The PDK used here is IHP SG13G2 with a modified .lib file: the timing, capacitance and power values were changed, while the .lef, .gds and wire RC files are unchanged. All results below are for the modified .lib, and differ from what the original PDK gives.

## config.mk

```make
export PLATFORM = ihp-sg13g2
export DESIGN_NAME = core_wb_arb
export DESIGN_NICKNAME = d
export VERILOG_FILES = /design/src/rtl/core_wb_arb.sv
export SDC_FILE = /design/constraint.sdc
export NUM_CORES = 1
export LEC_CHECK = 0
export CAP_MARGIN = 20
export CORE_AREA = 18 18 133 136
export CTS_CLUSTER_SIZE = 8
export DETAILED_ROUTE_END_ITERATION = 6
export DIE_AREA = 0 0 151 154
export DONT_BUFFER_PORTS = 1
export LIB_FILES = /design/modified/sg13g2_stdcell_typ_1p20V_25C.lib
export PLACE_DENSITY_LB_ADDON = 0.12
export SLEW_MARGIN = 25
export SYNTH_ARGS = -nofsm -noshare
export SYNTH_HDL_FRONTEND = slang
export SYNTH_SLANG_ARGS = --single-unit
```

## constraint.sdc

```tcl
create_clock -name clk -period 6.8 [get_ports clk]
set_input_delay 1.36 -clock clk [delete_from_list [all_inputs] [get_ports clk]]
set_output_delay 1.36 -clock clk [all_outputs]
set_load 0.05 [all_outputs]
```

## src/rtl/core_wb_arb.sv

```systemverilog
// Write-back arbiter for the GPR file's single write port, plus a scoreboard
// of destination registers with results still in flight.
module core_wb_arb #(
    parameter int DATA_W = 32,
    parameter int ADDR_W = 4,
    parameter int NREGS  = 15
) (
    input  logic              clk,
    input  logic              rst,
    input  logic              alu_valid,
    input  logic [ADDR_W-1:0] alu_addr,
    input  logic [DATA_W-1:0] alu_data,
    output logic              alu_ready,
    input  logic              lsu_valid,
    input  logic [ADDR_W-1:0] lsu_addr,
    input  logic [DATA_W-1:0] lsu_data,
    output logic              lsu_ready,
    input  logic              mul_valid,
    input  logic [ADDR_W-1:0] mul_addr,
    input  logic [DATA_W-1:0] mul_data,
    output logic              mul_ready,
    output logic              wb,
    output logic [ADDR_W-1:0] wb_addr,
    output logic [DATA_W-1:0] wb_data,
    input  logic              sb_set,
    input  logic [ADDR_W-1:0] sb_addr,
    input  logic [ADDR_W-1:0] rega_addr,
    input  logic [ADDR_W-1:0] regb_addr,
    input  logic [ADDR_W-1:0] dst_addr,
    output logic              rega_busy,
    output logic              regb_busy,
    output logic              dst_busy
);

    localparam int NBUSY = 1 << ADDR_W;

    logic [1:0]        rr_q, rr_d;
    logic              wb_q, wb_d;
    logic [ADDR_W-1:0] wb_addr_q, wb_addr_d;
    logic [DATA_W-1:0] wb_data_q, wb_data_d;
    logic [NBUSY-1:0]  busy_q, busy_d;

    logic [3:0]        valid;
    logic [3:0]        grant;
    logic [2:0]        pos;
    logic [ADDR_W-1:0] sel_addr;
    logic [DATA_W-1:0] sel_data;

    function automatic logic in_range(input logic [ADDR_W-1:0] a);
        return int'(a) < NREGS;
    endfunction

    // Search rr, rr+1, rr+2 (mod 3); valid/grant carry a spare bit so the
    // 2-bit search index never selects outside the vector.
    always_comb begin
        valid = {1'b0, mul_valid, lsu_valid, alu_valid};
        grant = '0;
        pos   = '0;
        for (int unsigned k = 0; k < 3; k++) begin
            pos = {1'b0, rr_q} + 3'(k);
            if (pos >= 3'd3) pos = pos - 3'd3;
            if (grant == '0 && valid[pos[1:0]]) grant[pos[1:0]] = 1'b1;
        end
        if (rst) grant = '0;
    end

    always_comb begin
        sel_addr = mul_addr;
        sel_data = mul_data;
        rr_d     = rr_q;
        if (grant[0]) begin
            sel_addr = alu_addr;
            sel_data = alu_data;
            rr_d     = 2'd1;
        end else if (grant[1]) begin
            sel_addr = lsu_addr;
            sel_data = lsu_data;
            rr_d     = 2'd2;
        end else if (grant[2]) begin
            rr_d     = 2'd0;
        end
    end

    // Out-of-range results are consumed silently and leave the port idle.
    always_comb begin
        wb_d      = (grant != '0) && in_range(sel_addr);
        wb_addr_d = wb_d ? sel_addr : wb_addr_q;
        wb_data_d = wb_d ? sel_data : wb_data_q;
    end

    // Set is applied after clear so a same-cycle set on the written register wins.
    always_comb begin
        busy_d = busy_q;
        if (wb_q) busy_d[wb_addr_q] = 1'b0;
        if (sb_set && in_range(sb_addr)) busy_d[sb_addr] = 1'b1;
    end

    always_ff @(posedge clk) begin
        if (rst) begin
            rr_q      <= '0;
            wb_q      <= 1'b0;
            wb_addr_q <= '0;
            wb_data_q <= '0;
            busy_q    <= '0;
        end else begin
            rr_q      <= rr_d;
            wb_q      <= wb_d;
            wb_addr_q <= wb_addr_d;
            wb_data_q <= wb_data_d;
            busy_q    <= busy_d;
        end
    end

    assign alu_ready = grant[0];
    assign lsu_ready = grant[1];
    assign mul_ready = grant[2];
    assign wb        = wb_q;
    assign wb_addr   = wb_addr_q;
    assign wb_data   = wb_data_q;
    assign rega_busy = busy_q[rega_addr];
    assign regb_busy = busy_q[regb_addr];
    assign dst_busy  = busy_q[dst_addr];

endmodule
```

## ihp-sg13g2_excerpts/config.mk

```make
# From ihp-sg13g2/config.mk (excerpt)
# A value set with ?= is a default, which the design's own settings replace.
export DONT_USE_CELLS += \
sg13g2_lgcp_1 \
sg13g2_sighold \
sg13g2_slgcp_1 \
sg13g2_dfrbp_2
export MIN_ROUTING_LAYER    ?= Metal2
export MAX_ROUTING_LAYER    ?= Metal5
```

## ihp-sg13g2_excerpts/tech.lef

```lef
# From ihp-sg13g2/lef/sg13g2_tech.lef (excerpt)
LAYER Metal1
  TYPE ROUTING ;
  DIRECTION HORIZONTAL ;
  PITCH 0.42 ;
  WIDTH 0.16 ;
END Metal1
LAYER Metal2
  TYPE ROUTING ;
  DIRECTION VERTICAL ;
  PITCH 0.48 ;
  WIDTH 0.20 ;
END Metal2
LAYER Metal3
  TYPE ROUTING ;
  DIRECTION HORIZONTAL ;
  PITCH 0.42 ;
  WIDTH 0.20 ;
END Metal3
LAYER Metal4
  TYPE ROUTING ;
  DIRECTION VERTICAL ;
  PITCH 0.48 ;
  WIDTH 0.20 ;
END Metal4
LAYER Metal5
  TYPE ROUTING ;
  DIRECTION HORIZONTAL ;
  PITCH 0.42 ;
  WIDTH 0.20 ;
END Metal5
# From ihp-sg13g2/lef/sg13g2_stdcell.lef (excerpt)
SITE CoreSite
  CLASS CORE ;
  SIZE 0.48 BY 3.78 ;
END CoreSite
```

## ihp-sg13g2_excerpts/setRC.tcl

```tcl
# From ihp-sg13g2/setRC.tcl (excerpt)
# kohm/um and pF/um, for estimates until the routed wires are extracted.
set_layer_rc -layer Metal2 -resistance 2.53519E-03 -capacitance 1.69121E-04
set_layer_rc -layer Metal3 -resistance 1.54329E-03 -capacitance 1.82832E-04
set_layer_rc -layer Metal4 -resistance 6.31424E-04 -capacitance 1.66454E-04
set_layer_rc -layer Metal5 -resistance 6.84051E-04 -capacitance 8.57431E-05
set_wire_rc -signal -resistance 2.07259E-03 -capacitance 1.73072E-04
set_wire_rc -clock -resistance 2.48603E-03 -capacitance 1.44812E-04
```

## ihp-sg13g2_excerpts/modified/cells.lib

```liberty
/* modified .lib: these are not the original PDK's values */
/* Excerpt of the modified library that the flow read. Cells: for some kinds of gate, the type with
   the most total area after synthesis (run 1). It also covers part of the worst setup path after
   layout (run 1). Delay tables are given for some arcs of that path, cut to the rows and columns
   near its slews and loads. Of an arc's conditions, only those that set its delay on the path are
   kept. The other tables are samples, cut to their first index points. Other cells, attributes and
   tables are omitted. */
/* /design/modified/sg13g2_stdcell_typ_1p20V_25C.lib (modified) */
library (sg13g2_stdcell_typ_1p20V_25C) {
  delay_model : table_lookup;
  capacitive_load_unit (1,pf);
  leakage_power_unit : "1pW";
  time_unit : "1ns";
  voltage_unit : "1V";
  input_threshold_pct_fall : 50;
  input_threshold_pct_rise : 50;
  nom_voltage : 1.2;
  output_threshold_pct_fall : 50;
  output_threshold_pct_rise : 50;
  slew_lower_threshold_pct_fall : 20;
  slew_lower_threshold_pct_rise : 20;
  slew_upper_threshold_pct_fall : 80;
  slew_upper_threshold_pct_rise : 80;
  power_lut_template (POWER_7x7ds1) {
    variable_1 : input_transition_time;
    variable_2 : total_output_net_capacitance;
  }
  lu_table_template (TIMING_DELAY_7x7ds1) {
    variable_1 : input_net_transition;
    variable_2 : total_output_net_capacitance;
  }
  power_lut_template (passive_POWER_7x1ds1) {
    variable_1 : input_transition_time;
  }
  cell (sg13g2_a21o_1) {
    area : 12.7008;
    pin (X) {
      direction : "output";
      function : "((A1*A2)+B1)";
      timing () {
        related_pin : "A2";
        timing_sense : positive_unate;
        timing_type : combinational;
        when : "!B1";
        cell_fall (TIMING_DELAY_7x7ds1) {
          index_1 ("0.0186, 0.0966");
          index_2 ("0.001, 0.0234");
          values ( \
            "0.176973, 0.290458", \
            "0.231975, 0.346618" \
          );
        }
      }
    }
    pin (A1) {
      direction : "input";
      capacitance : 0.00236429;
    }
    pin (A2) {
      direction : "input";
      capacitance : 0.00244239;
    }
    pin (B1) {
      direction : "input";
      capacitance : 0.00228952;
    }
  }
  cell (sg13g2_a21oi_1) {
    area : 9.072;
    cell_leakage_power : 103.029;
    pin (Y) {
      direction : "output";
      function : "!((A1*A2)+B1)";
    }
    pin (A1) {
      direction : "input";
      capacitance : 0.00262211;
    }
    pin (A2) {
      direction : "input";
      capacitance : 0.00265306;
    }
    pin (B1) {
      direction : "input";
      capacitance : 0.00250411;
    }
  }
  cell (sg13g2_a221oi_1) {
    area : 14.5152;
    pin (Y) {
      direction : "output";
      function : "!((A1*A2)+(B1*B2)+C1)";
      timing () {
        related_pin : "B1";
        timing_sense : negative_unate;
        timing_type : combinational;
        when : "(A1 * !A2 * B2 * !C1)";
        cell_rise (TIMING_DELAY_7x7ds1) {
          index_1 ("0.0186, 0.0966");
          index_2 ("0.001, 0.0234");
          values ( \
            "0.167967, 0.521368", \
            "0.214905, 0.573672" \
          );
        }
      }
    }
    pin (A1) {
      direction : "input";
      capacitance : 0.0025809;
    }
    pin (A2) {
      direction : "input";
      capacitance : 0.00261215;
    }
    pin (B1) {
      direction : "input";
      capacitance : 0.00254434;
    }
    pin (B2) {
      direction : "input";
      capacitance : 0.00262791;
    }
    pin (C1) {
      direction : "input";
      capacitance : 0.00248463;
    }
  }
  cell (sg13g2_and2_1) {
    area : 9.072;
    cell_leakage_power : 214.672;
    pin (X) {
      direction : "output";
      function : "(A*B)";
      timing () {
        related_pin : "A";
        timing_sense : positive_unate;
        timing_type : combinational;
        cell_rise (TIMING_DELAY_7x7ds1) {
          index_1 ("0.0186, 0.0966");
          index_2 ("0.001, 0.0234");
          values ( \
            "0.0921535, 0.187764", \
            "0.136897, 0.233861" \
          );
        }
      }
    }
    pin (A) {
      direction : "input";
      capacitance : 0.00254256;
    }
    pin (B) {
      direction : "input";
      capacitance : 0.00253612;
    }
  }
  cell (sg13g2_buf_1) {
    area : 7.2576;
    pin (X) {
      direction : "output";
      function : "A";
      timing () {
        related_pin : "A";
        timing_sense : positive_unate;
        timing_type : combinational;
        cell_rise (TIMING_DELAY_7x7ds1) {
          index_1 ("0.174, 0.3294, 0.6408, 1.263");
          index_2 ("0.039, 0.0648, 0.108");
          values ( \
            "0.381531, 0.509577, 0.723485", \
            "0.438211, 0.565679, 0.779336", \
            "0.519968, 0.647274, 0.860137", \
            "0.637601, 0.763891, 0.977042" \
          );
        }
      }
    }
    pin (A) {
      direction : "input";
      capacitance : 0.0014712;
    }
  }
  cell (sg13g2_buf_16) {
    area : 45.36;
    cell_leakage_power : 1246.85;
    pin (X) {
      direction : "output";
      function : "A";
    }
    pin (A) {
      direction : "input";
      capacitance : 0.0110824;
    }
  }
  cell (sg13g2_dfrbpq_1) {
    area : 48.9888;
    cell_leakage_power : 939.349;
    pin (Q) {
      direction : "output";
      function : "IQ";
      timing () {
        related_pin : "CLK";
        timing_sense : non_unate;
        timing_type : rising_edge;
        cell_rise (TIMING_DELAY_7x7ds1) {
          index_1 ("0.0186, 0.0966");
          index_2 ("0.001, 0.0234, 0.039");
          values ( \
            "0.24541, 0.347843, 0.415849", \
            "0.304396, 0.407732, 0.47592" \
          );
        }
      }
    }
    pin (CLK) {
      direction : "input";
      capacitance : 0.00249271;
      internal_power () {
        rise_power (passive_POWER_7x1ds1) {
          index_1 ("0.0186, 0.0966");
          values ( \
            "0.0118201, 0.0114067" \
          );
        }
      }
    }
    pin (D) {
      direction : "input";
      capacitance : 0.00127766;
    }
    pin (RESET_B) {
      direction : "input";
      capacitance : 0.00457799;
    }
    ff (IQ,IQN) {
      clear : "RESET_B'";
      clocked_on : "CLK";
      next_state : "D";
    }
  }
  cell (sg13g2_inv_1) {
    area : 5.4432;
    cell_leakage_power : 80.6441;
    pin (Y) {
      direction : "output";
      function : "!(A)";
      timing () {
        related_pin : "A";
        timing_sense : negative_unate;
        timing_type : combinational;
        cell_rise (TIMING_DELAY_7x7ds1) {
          index_1 ("0.0186, 0.0966");
          index_2 ("0.001, 0.0234");
          values ( \
            "0.038456, 0.158757", \
            "0.0744885, 0.238199" \
          );
        }
      }
    }
    pin (A) {
      direction : "input";
      capacitance : 0.00200722;
    }
  }
  cell (sg13g2_mux2_1) {
    area : 18.144;
    cell_leakage_power : 352.265;
    pin (X) {
      direction : "output";
      function : "(!S*A0)+(S*A1)";
      timing () {
        related_pin : "A0";
        timing_sense : positive_unate;
        timing_type : combinational;
        cell_rise (TIMING_DELAY_7x7ds1) {
          index_1 ("0.0186, 0.0966, 0.174");
          index_2 ("0.001, 0.0234, 0.039");
          values ( \
            "0.155525, 0.294546, 0.38193", \
            "0.225436, 0.365112, 0.452686", \
            "0.27301, 0.414444, 0.5023" \
          );
        }
      }
      internal_power () {
        related_pin : "S";
        rise_power (POWER_7x7ds1) {
          index_1 ("0.0186, 0.0966, 0.174");
          index_2 ("0.001, 0.0234");
          values ( \
            "0.00835063, 0.00870078", \
            "0.0082666, 0.00859899", \
            "0.00823789, 0.00850515" \
          );
        }
      }
    }
    pin (A0) {
      direction : "input";
      capacitance : 0.00255811;
    }
    pin (A1) {
      direction : "input";
      capacitance : 0.00265384;
    }
    pin (S) {
      direction : "input";
      capacitance : 0.00464629;
    }
  }
  cell (sg13g2_nand2_1) {
    area : 7.2576;
    cell_leakage_power : 127.556;
    pin (Y) {
      direction : "output";
      function : "!(A*B)";
      timing () {
        related_pin : "A";
        timing_sense : negative_unate;
        timing_type : combinational;
        cell_rise (TIMING_DELAY_7x7ds1) {
          index_1 ("0.0186, 0.0966");
          index_2 ("0.001, 0.0234, 0.039");
          values ( \
            "0.0436186, 0.166772, 0.249784", \
            "0.0839148, 0.248665, 0.334639" \
          );
        }
      }
    }
    pin (A) {
      direction : "input";
      capacitance : 0.00225103;
    }
    pin (B) {
      direction : "input";
      capacitance : 0.00232293;
    }
  }
  cell (sg13g2_nor2b_1) {
    area : 9.072;
    cell_leakage_power : 117.232;
    pin (Y) {
      direction : "output";
      function : "!(A+!B_N)";
      timing () {
        related_pin : "A";
        timing_sense : negative_unate;
        timing_type : combinational;
        cell_rise (TIMING_DELAY_7x7ds1) {
          index_1 ("0.0186, 0.0966");
          index_2 ("0.001, 0.0234");
          values ( \
            "0.0494508, 0.235323", \
            "0.0815557, 0.284704" \
          );
        }
      }
      internal_power () {
        related_pin : "B_N";
        rise_power (POWER_7x7ds1) {
          index_1 ("0.0186, 0.0966");
          index_2 ("0.001, 0.0234");
          values ( \
            "0.0031434, 0.0032639", \
            "0.00307163, 0.00322587" \
          );
        }
      }
    }
    pin (A) {
      direction : "input";
      capacitance : 0.0020172;
    }
    pin (B_N) {
      direction : "input";
      capacitance : 0.00156349;
    }
  }
  cell (sg13g2_o21ai_1) {
    area : 9.072;
    cell_leakage_power : 173.497;
    pin (Y) {
      direction : "output";
      function : "!((A1+A2)*B1)";
      timing () {
        related_pin : "A1";
        timing_sense : negative_unate;
        timing_type : combinational;
        cell_rise (TIMING_DELAY_7x7ds1) {
          index_1 ("0.0186, 0.0966, 0.174");
          index_2 ("0.001, 0.0234, 0.039");
          values ( \
            "0.0935781, 0.313078, 0.463378", \
            "0.133488, 0.358445, 0.509141", \
            "0.159438, 0.397271, 0.548519" \
          );
        }
      }
    }
    pin (A1) {
      direction : "input";
      capacitance : 0.00340527;
    }
    pin (A2) {
      direction : "input";
      capacitance : 0.00337401;
    }
    pin (B1) {
      direction : "input";
      capacitance : 0.00324173;
    }
  }
  cell (sg13g2_or2_1) {
    area : 9.072;
    cell_leakage_power : 130.98;
    pin (X) {
      direction : "output";
      function : "(A+B)";
      timing () {
        related_pin : "A";
        timing_sense : positive_unate;
        timing_type : combinational;
        cell_rise (TIMING_DELAY_7x7ds1) {
          index_1 ("0.0186, 0.0966");
          index_2 ("0.001, 0.0234");
          values ( \
            "0.105969, 0.230001", \
            "0.175837, 0.300853" \
          );
        }
      }
    }
    pin (A) {
      direction : "input";
      capacitance : 0.00180219;
    }
    pin (B) {
      direction : "input";
      capacitance : 0.0016769;
    }
  }
  cell (sg13g2_tiehi) {
    area : 7.2576;
    cell_leakage_power : 51.6788;
    pin (L_HI) {
      direction : "output";
      function : "1";
    }
  }
}
```

The following results are with the modified .lib, not the original.
==> The excerpt's cells in the synthesized netlist (run 1) <==
{ "synth_cells_by_type": {"columns": ["cell_type", "n", "total_area_um2"], "rows": [
  ["dfrbpq_1", 55, 2694.4],
  ["mux2_1", 80, 1451.5],
  ["nor2b_1", 36, 326.6],
  ["buf_16", 5, 226.8],
  ["a21oi_1", 19, 172.4],
  ["o21ai_1", 18, 163.3],
  ["buf_1", 20, 145.2],
  ["nand2_1", 20, 145.2],
  ["a221oi_1", 6, 87.1],
  ["inv_1", 13, 70.8],
  ["a21o_1", 2, 25.4],
  ["and2_1", 2, 18.1],
  ["or2_1", 1, 9.1],
  ["tiehi", 1, 7.3],
  ["types not in the excerpt (16)", 89, 1502.0],
  ["total", 367, 7045.0]
]} }

==> Worst setup path after layout (run 1), arc by arc <==
Extracted parasitics: loads include the wires, and delays are computed at the effective capacitance, not at the whole load.
{ "layout_path_start": {"kind": "input port to output port", "port_arrival_ns": 1.3600} }
{ "layout_path_arcs": {"columns": ["cell_type", "arc", "edge_in_out", "input_wire_delay_ns", "input_transition_ns", "load_pF", "arc_delay_ns"], "rows": [
  ["a21o_1", "A2 to X", "fall to fall", 0.0002, 0.0003, 0.0046, 0.1824],
  ["a221oi_1", "B1 to Y", "fall to rise", 0.0000, 0.0570, 0.0150, 0.4126],
  ["buf_1", "A to X", "rise to rise", 0.0003, 0.4317, 0.0442, 0.4903],
  ["buf_1", "A to X", "rise to rise", 0.0011, 0.3316, 0.0442, 0.4642],
  ["buf_1", "A to X", "rise to rise", 0.0008, 0.3309, 0.0838, 0.6586]
]} }
{ "layout_capture": {"arrival_ns": 3.5729, "required_time_ns": 5.4400, "slack_ns": 1.8671} }

The following results are with the modified .lib, not the original.
==> metrics.txt, run 1 <==
# TYPE chip_impl_metric gauge
chip_impl_metric{name="crit_fanout",unit=""} 8
chip_impl_metric{name="final_antenna_net_count",unit=""} 0
chip_impl_metric{name="stdcell_count",unit=""} 413
chip_impl_metric{name="fp.dieArea",unit="um2"} 23300
chip_impl_info{name="critPathTopFamily",value="buffers and inverters"} 1
chip_impl_metric{name="netlist_area_before_placement",unit="um2"} 7050
chip_impl_metric{name="clk_transition_reported_paths",unit="ns"} 0.09
chip_impl_info{name="cp-start-kind",value="input pin"} 1
chip_impl_metric{name="post_detailed_placement_cell_area",unit="um2"} 6990
chip_impl_metric{name="grt_max_degree",unit=""} 59
chip_impl_metric{name="syn_avg_cell_area",unit="um2"} 19.2
chip_impl_info{name="path_common_cell",value="sg13g2_buf_1"} 1
chip_impl_metric{name="detailedPlacementHpwl",unit="mm"} 11.5
chip_impl_metric{name="timing.final.crit_period",unit="ns"} 4.93
chip_impl_metric{name="crit_buf_inv",unit=""} 3
chip_impl_metric{name="max_slew_vio_count",unit=""} 0
chip_impl_metric{name="pwr-share-comb",unit=""} 0.125
chip_impl_metric{name="grt_pass1_wl",unit="mm"} 20.4
chip_impl_metric{name="power_report.internal_total",unit="W"} 0.000620
chip_impl_metric{name="layout.area.seq",unit="um2"} 2690
chip_impl_metric{name="yosysSeqAreaShare",unit=""} 0.382
chip_impl_metric{name="hold_ws",unit="ns"} 0.516
chip_impl_metric{name="nets",unit=""} 544
chip_impl_metric{name="report.power.total",unit="W"} 0.000778
chip_impl_metric{name="power.density",unit="nW/um2"} 109
chip_impl_metric{name="switching_share_of_power",unit=""} 0.202
chip_impl_metric{name="buffer_ports.inserted",unit=""} 0
chip_impl_info{name="synth.area.top_cells",value="sg13g2_dfrbpq_1 (38%), sg13g2_mux2_1 (21%), sg13g2_mux4_1 (8.1%)"} 1
chip_impl_metric{name="first_global_vias",unit=""} 2825
chip_impl_info{name="critical-path-slowest-cell",value="sg13g2_buf_1"} 1
chip_impl_metric{name="timing.clock.skew",unit="ns"} 0.0122
chip_impl_metric{name="rows",unit=""} 30
chip_impl_info{name="holdCritPathClass",value="reg2reg"} 1
chip_impl_info{name="clk_root_buffer_cell",value="sg13g2_buf_4"} 1
chip_impl_metric{name="slowest_delay",unit="ns"} 0.66
chip_impl_metric{name="slew_headroom",unit=""} 0.686
chip_impl_metric{name="post-route-cell-area",unit="um2"} 7140
chip_impl_metric{name="min_period_over_period",unit=""} 0.725
chip_impl_info{name="synthFlopType",value="sg13g2_dfrbpq_1"} 1
chip_impl_metric{name="count_of_boundary_i_o_pins",unit=""} 173
chip_impl_metric{name="worst_case_vdd_ir_drop",unit="uV"} 2890
chip_impl_metric{name="distinct_cell_type_count_after_synthesis",unit=""} 30
chip_impl_metric{name="flops_latches_synth",unit=""} 55
chip_impl_metric{name="hold_violations",unit=""} 0
chip_impl_metric{name="clk_path_buf_depth",unit=""} 2
chip_impl_metric{name="die_x",unit="um"} 151
chip_impl_metric{name="fanout_violations",unit=""} 0
chip_impl_metric{name="floorplan.die.height",unit="um"} 154
chip_impl_metric{name="groute.usage.overall",unit=""} 0.0795
chip_impl_metric{name="clkLatencyLatePin",unit="ns"} 0.42
chip_impl_metric{name="synthesized_instance_count",unit=""} 367
chip_impl_metric{name="setup-violations-final",unit=""} 0
chip_impl_metric{name="wl_metal2",unit="mm"} 7.28
chip_impl_metric{name="flow.area_growth_from_synthesis",unit="%"} 1.31
chip_impl_metric{name="drt-vias-per-instance",unit=""} 6.27
chip_impl_metric{name="initial_core_util",unit=""} 0.542
chip_impl_metric{name="tapcell.inserted",unit=""} 0
chip_impl_metric{name="area_of_combinational_cells_with_multiple_inputs",unit="um2"} 3680
chip_impl_metric{name="power.leakage",unit="nW"} 401
chip_impl_metric{name="ctsHoldBuffers",unit=""} 0
chip_impl_metric{name="gpl.final_weighted_congestion",unit=""} 0.601
chip_impl_metric{name="cts_setup_buffers",unit=""} 0
chip_impl_metric{name="synth-warning-count",unit=""} 1
chip_impl_info{name="cts_tree",value="built"} 1
chip_impl_metric{name="n_fill_cell",unit=""} 711
chip_impl_metric{name="tightestPinTransition",unit="ns"} 0.787
chip_impl_metric{name="metal3WireLength",unit="mm"} 6.34
chip_impl_metric{name="grt-ovfl-total",unit=""} 0
chip_impl_info{name="worstSetupEndpointType",value="primary output"} 1
chip_impl_metric{name="antennaDiodeCount",unit=""} 0
chip_impl_metric{name="metal4_wirelength",unit="um"} 154
chip_impl_metric{name="num_cts_buffers",unit=""} 9
chip_impl_metric{name="final_layout_size_suffix_gt1_frac",unit=""} 0.0654
chip_impl_metric{name="clock_tree.htree_level_count",unit=""} 3
chip_impl_info{name="outcome",value="completed"} 1
chip_impl_metric{name="critPathRequiredTime",unit="ns"} 5.44
chip_impl_metric{name="power_frac_seq",unit=""} 0.722
chip_impl_metric{name="netSwitchingPower",unit="W"} 0.000157
chip_impl_metric{name="initial_antenna_violation_count",unit=""} 0
chip_impl_metric{name="drc",unit=""} 0
chip_impl_metric{name="first_pass_iters",unit=""} 4
chip_impl_metric{name="fp.coreArea",unit="um2"} 13000
chip_impl_info{name="grt_setup_unrepaired",value="no"} 1
chip_impl_info{name="timing_worst_setup_path_type",value="in2out"} 1
chip_impl_metric{name="max-cap-violations",unit=""} 0
chip_impl_metric{name="critPathArrivalTime",unit="ns"} 3.57
chip_impl_info{name="crit_path_cell_trace",value="a21o_1 -> a221oi_1 -> buf_1 -> buf_1 -> buf_1"} 1
chip_impl_metric{name="vias",unit=""} 2591
chip_impl_metric{name="maxClockFrequency",unit="GHz"} 0.203
chip_impl_metric{name="drt-total-wl",unit="mm"} 13.8
chip_impl_metric{name="clock_sink_count",unit=""} 55
chip_impl_metric{name="wl_per_cell",unit="um"} 33.3
chip_impl_metric{name="clkPwrFrac",unit=""} 0.153
chip_impl_metric{name="place.detailed.instances",unit=""} 403
chip_impl_metric{name="drt_first_iter_violations",unit=""} 148
chip_impl_metric{name="synth_top_area_share",unit=""} 0.382
chip_impl_metric{name="setup_total_negative_slack",unit="ns"} 0
chip_impl_info{name="netlist.top_cell.by_area",value="sg13g2_dfrbpq_1"} 1
chip_impl_metric{name="cts_repair_resize_count",unit=""} 0
==> flip-flops by register name, summed over array words and instances (netlist names) <==
signal,flops
wb_data,32
wb_addr,4
rr_q,2
busy_q,16
wb,1
==> placed cells by master, fill, tap and decap left out <==
cell | netlist | layout
sg13g2_nand2b_1 | 13 | 13
sg13g2_inv_2 | 1 | 1
sg13g2_buf_1 | 20 | 20
sg13g2_nor2_1 | 10 | 10
sg13g2_nor2b_1 | 36 | 36
sg13g2_mux4_1 | 15 | 15
sg13g2_and3_1 | 1 | 1
sg13g2_nand4_1 | 4 | 4
sg13g2_a22oi_1 | 8 | 8
sg13g2_nand3_1 | 6 | 6
sg13g2_o21ai_1 | 18 | 18
sg13g2_nand2_2 | 1 | 1
sg13g2_or2_1 | 1 | 1
sg13g2_a21oi_2 | 2 | 2
sg13g2_mux2_2 | 13 | 13
sg13g2_a21o_1 | 2 | 2
sg13g2_and2_1 | 2 | 2
sg13g2_inv_1 | 13 | 13
sg13g2_buf_4 | 3 | 10
sg13g2_dfrbpq_1 | 55 | 55
sg13g2_tiehi | 1 | 55
sg13g2_mux2_1 | 80 | 80
sg13g2_a21oi_1 | 19 | 19
sg13g2_a221oi_1 | 6 | 6
sg13g2_nand2_1 | 20 | 20
sg13g2_nor3_1 | 2 | 2
==> cell type report <==
type                    instances  area share
clock buffers                  10      0.0203
inverters                      14      0.0109
multi-input cells             259       0.515
flip-flops and latches         55       0.377
tie cells                      55      0.0559
repair buffers                 20      0.0203
==> routing by layer <==
metal / track usage / part of all wire / vias to the layer above
Metal5: 0 / 0 / -
Metal4: 0 / 0.011 / 0
Metal3: 0.132 / 0.46 / 31
Metal2: 0.191 / 0.53 / 1165
Metal1: - / - / 1395
==> cells by family after synthesis <==
family	Yosys count	share of synthesized area
flip-flops	55	0.382
AND/OR/NAND/NOR	96	0.118
AO/OA/AOI/OAI	55	0.0801
other	1	0.00103
buffers and inverters	52	0.0948
multiplexers	108	0.324
==> synth_stat cells (10+ instances only) <==
cell	instances
sg13g2_a21oi_1	19
sg13g2_mux4_1	15
sg13g2_nor2_1	10
sg13g2_nor2b_1	36
sg13g2_mux2_1	80
sg13g2_dfrbpq_1	55
sg13g2_nand2b_1	13
sg13g2_mux2_2	13
sg13g2_buf_1	20
sg13g2_o21ai_1	18
sg13g2_nand2_1	20
sg13g2_inv_1	13
==> final timing paths <==
path,from,to,slack (ns),depth (start not counted)
max,mul_valid,lsu_ready,1.87,5
min,busy_q[15]$_SDFF_PP0_,busy_q[15]$_SDFF_PP0_,0.52,2
max reg2reg,rr_q[1]$_SDFFE_PP0P_,wb_data[10]$_SDFFE_PP0P_,2.70,9
min reg2reg,busy_q[15]$_SDFF_PP0_,busy_q[15]$_SDFF_PP0_,0.52,2
==> stage by stage <==
step | util | setup slack, ns
after floorplan | - | 2.58
after global placement | 0.538 | 1.80
after detailed placement | 0.538 | 1.73
after CTS | 0.549 | 1.81
after global routing | 0.549 | 1.61
final | 0.549 | 1.87
==> power groups by stage <==
stage	Combinational [W]	Sequential [W]	Clock, W
4_1_cts	0.0000974	0.000562	0.000125
5_1_grt	0.000107	0.000563	0.000137
3_5_place_dp	0.0000970	0.000574	0
3_3_place_gp	0.0000958	0.000573	0
2_1_floorplan	0.000105	0.000564	0
6_report	0.0000974	0.000561	0.000119
==> worst min-delay path, delay by kind of cell, from the launching register on <==
family	cells	cell delay, ns
AND/OR/NAND/NOR	1	0.06
buffers and inverters	1	0.08
flip-flops	1	0.34
Note: power is estimated with default switching activity, not from simulation.
==> run 2: changes to the inputs <==
Clock period 6.8 ns to 4.4 ns, I/O delays scaled along.
The following results are with the modified .lib, not the original.
==> run 2 against run 1 <==
  * Sequential share of layout area decreased by 0.24 points
  * Highest routed layer unchanged
  * Hold slack barely moved
  * Setup slack got worse by 1.4 ns
  * Die area unchanged
  * Critical endpoint unchanged
  * Global-route usage grew 0.12 points
  * Clock skew fell by 0.0012 ns
  * Design area up 0.64%
  * Register-to-register slack lost 2.1 ns
==> metrics.txt, run 2 (synthesis results as in run 1) <==
# TYPE chip_impl_metric gauge
chip_impl_metric{name="clkLatencyLatePin",unit="ns"} 0.43
chip_impl_metric{name="grt-ovfl-total",unit=""} 0
chip_impl_metric{name="nets",unit=""} 550
chip_impl_metric{name="buffer_ports.inserted",unit=""} 0
chip_impl_metric{name="drt-vias-per-instance",unit=""} 6.13
chip_impl_metric{name="gpl.final_weighted_congestion",unit=""} 0.610
chip_impl_metric{name="grt_pass1_wl",unit="mm"} 20.8
chip_impl_metric{name="cts_repair_resize_count",unit=""} 0
chip_impl_info{name="critical-path-slowest-cell",value="sg13g2_buf_1"} 1
chip_impl_metric{name="crit_fanout",unit=""} 8
chip_impl_metric{name="vias",unit=""} 2568
chip_impl_metric{name="cts_setup_buffers",unit=""} 0
chip_impl_metric{name="drc",unit=""} 0
chip_impl_metric{name="critPathArrivalTime",unit="ns"} 3.09
chip_impl_metric{name="maxClockFrequency",unit="GHz"} 0.252
chip_impl_metric{name="clock_sink_count",unit=""} 55
chip_impl_info{name="mostFrequentLayoutCells",value="sg13g2_mux2_1 (80), sg13g2_dfrbpq_1 (55), sg13g2_tiehi (55)"} 1
chip_impl_info{name="crit_path_cell_trace",value="a21o_1 -> a221oi_1 -> buf_1 -> buf_1 -> buf_2 -> buf_1"} 1
chip_impl_info{name="worstSetupEndpointType",value="primary output"} 1
chip_impl_metric{name="post_detailed_placement_cell_area",unit="um2"} 7040
chip_impl_metric{name="drt-total-wl",unit="mm"} 13.6
chip_impl_metric{name="clk_transition_reported_paths",unit="ns"} 0.09
chip_impl_info{name="clk_root_buffer_cell",value="sg13g2_buf_4"} 1
chip_impl_metric{name="final_layout_size_suffix_gt1_frac",unit=""} 0.0668
chip_impl_metric{name="largest_register_ff_count",unit=""} 32
chip_impl_metric{name="fanout_violations",unit=""} 0
chip_impl_metric{name="fp.coreArea",unit="um2"} 13000
chip_impl_metric{name="power.leakage",unit="nW"} 393
chip_impl_metric{name="initial_core_util",unit=""} 0.542
chip_impl_info{name="cts_tree",value="built"} 1
chip_impl_metric{name="clock_tree.htree_level_count",unit=""} 3
chip_impl_metric{name="first_pass_iters",unit=""} 4
chip_impl_metric{name="flow.area_growth_from_synthesis",unit="%"} 1.96
chip_impl_metric{name="rows",unit=""} 30
chip_impl_metric{name="tightestPinTransition",unit="ns"} 0.785
chip_impl_info{name="grt_setup_unrepaired",value="no"} 1
chip_impl_metric{name="count_of_boundary_i_o_pins",unit=""} 173
chip_impl_metric{name="grt_max_degree",unit=""} 59
chip_impl_metric{name="antennaDiodeCount",unit=""} 0
chip_impl_metric{name="layout_setup_ws",unit="ns"} 0.434
chip_impl_metric{name="stdcell_count",unit=""} 419
chip_impl_info{name="mostFrequentLayoutCell",value="sg13g2_mux2_1"} 1
chip_impl_metric{name="first_global_vias",unit=""} 2914
chip_impl_metric{name="final_core_util",unit=""} 0.552
chip_impl_info{name="cp-start-kind",value="register"} 1
chip_impl_info{name="outcome",value="completed"} 1
chip_impl_metric{name="detailedPlacementHpwl",unit="mm"} 11.5
chip_impl_metric{name="setup_total_negative_slack",unit="ns"} 0
chip_impl_metric{name="setup-violations-final",unit=""} 0
chip_impl_metric{name="min_period_over_period",unit=""} 0.901
chip_impl_metric{name="worst_case_vdd_ir_drop",unit="uV"} 2210
chip_impl_metric{name="timing.clock.skew",unit="ns"} 0.0110
chip_impl_metric{name="critPathRequiredTime",unit="ns"} 3.52
chip_impl_metric{name="hold_violations",unit=""} 0
chip_impl_metric{name="drt_first_iter_violations",unit=""} 183
chip_impl_metric{name="tapcell.inserted",unit=""} 0
chip_impl_metric{name="post-route-cell-area",unit="um2"} 7180
chip_impl_metric{name="ctsHoldBuffers",unit=""} 0
chip_impl_info{name="holdCritPathClass",value="reg2reg"} 1
chip_impl_metric{name="floorplan.die.height",unit="um"} 154
chip_impl_metric{name="fp.dieArea",unit="um2"} 23300
chip_impl_metric{name="clk_path_buf_depth",unit=""} 2
chip_impl_metric{name="max_slew_vio_count",unit=""} 0
chip_impl_metric{name="place.detailed.instances",unit=""} 409
chip_impl_metric{name="final_antenna_net_count",unit=""} 0
chip_impl_metric{name="timing.final.crit_period",unit="ns"} 3.97
chip_impl_metric{name="pre_cts_ws",unit="ns"} 0.122
chip_impl_info{name="timing_worst_setup_path_type",value="reg2out"} 1
chip_impl_metric{name="max-cap-violations",unit=""} 0
chip_impl_info{name="path_common_cell",value="sg13g2_buf_1"} 1
chip_impl_metric{name="slew_headroom",unit=""} 0.687
chip_impl_metric{name="die_x",unit="um"} 151
chip_impl_metric{name="groute.usage.overall",unit=""} 0.0806
chip_impl_metric{name="slowest_delay",unit="ns"} 0.48
chip_impl_metric{name="initial_antenna_violation_count",unit=""} 0
chip_impl_metric{name="num_cts_buffers",unit=""} 9
chip_impl_metric{name="power.density",unit="nW/um2"} 168
chip_impl_metric{name="wl_per_cell",unit="um"} 32.5
## run 2: path summary, 6_finish.rpt
path	slack, ns	from	cells after the start	end
hold / removal	0.52	busy_q[15]$_SDFF_PP0_	2	busy_q[15]$_SDFF_PP0_
hold reg to reg	0.52	busy_q[15]$_SDFF_PP0_	2	busy_q[15]$_SDFF_PP0_
setup / recovery	0.43	rr_q[1]$_SDFFE_PP0P_	6	lsu_ready
setup reg to reg	0.60	rr_q[1]$_SDFFE_PP0P_	9	wb_data[11]$_SDFFE_PP0P_
## run 2: layout make-up
cell class                      count  area, um2
Fill cell                         733       5830
Multi-Input combinational cell    259       3680
Sequential cell                    55       2690
Tie cell                           55        399
Timing Repair Buffer               26        191
Clock buffer                       10        145
Inverter                           14       78.0
## run 2: report_power, final
group | internal, W | switching (W)
clock network | 0.0000911 | 0.0000971
registers | 0.000774 | 0.0000924
logic | 0.0000939 | 0.0000574
## run 2: stage by stage
| stage | power [W] | hold slack, ns |
|---|---|---|
| global route | 0.00125 | 0.478 |
| CTS | 0.00122 | 0.515 |
| global placement | 0.00103 | 0.485 |
| detailed placement | 0.00104 | 0.491 |
| finish | 0.00121 | 0.515 |
| floorplan | 0.00103 | 0.448 |
## run 2: layer usage
layer   wire length, um  vias to the layer above  part of all wire  track usage
Metal2             7300                     1137              0.54        0.195
Metal3             6270                       22              0.46        0.133
Metal4               55                        0            0.0040            0
Metal5                0                        -                 0            0
Metal1                -                     1409                 -            -
## run 2: worst max-delay path: cells and delay by family (launching register included)
kind	cells	cell delay [ns]
AO/OA/AOI/OAI	2	0.62
flip-flops	1	0.40
buffers and inverters	4	1.64
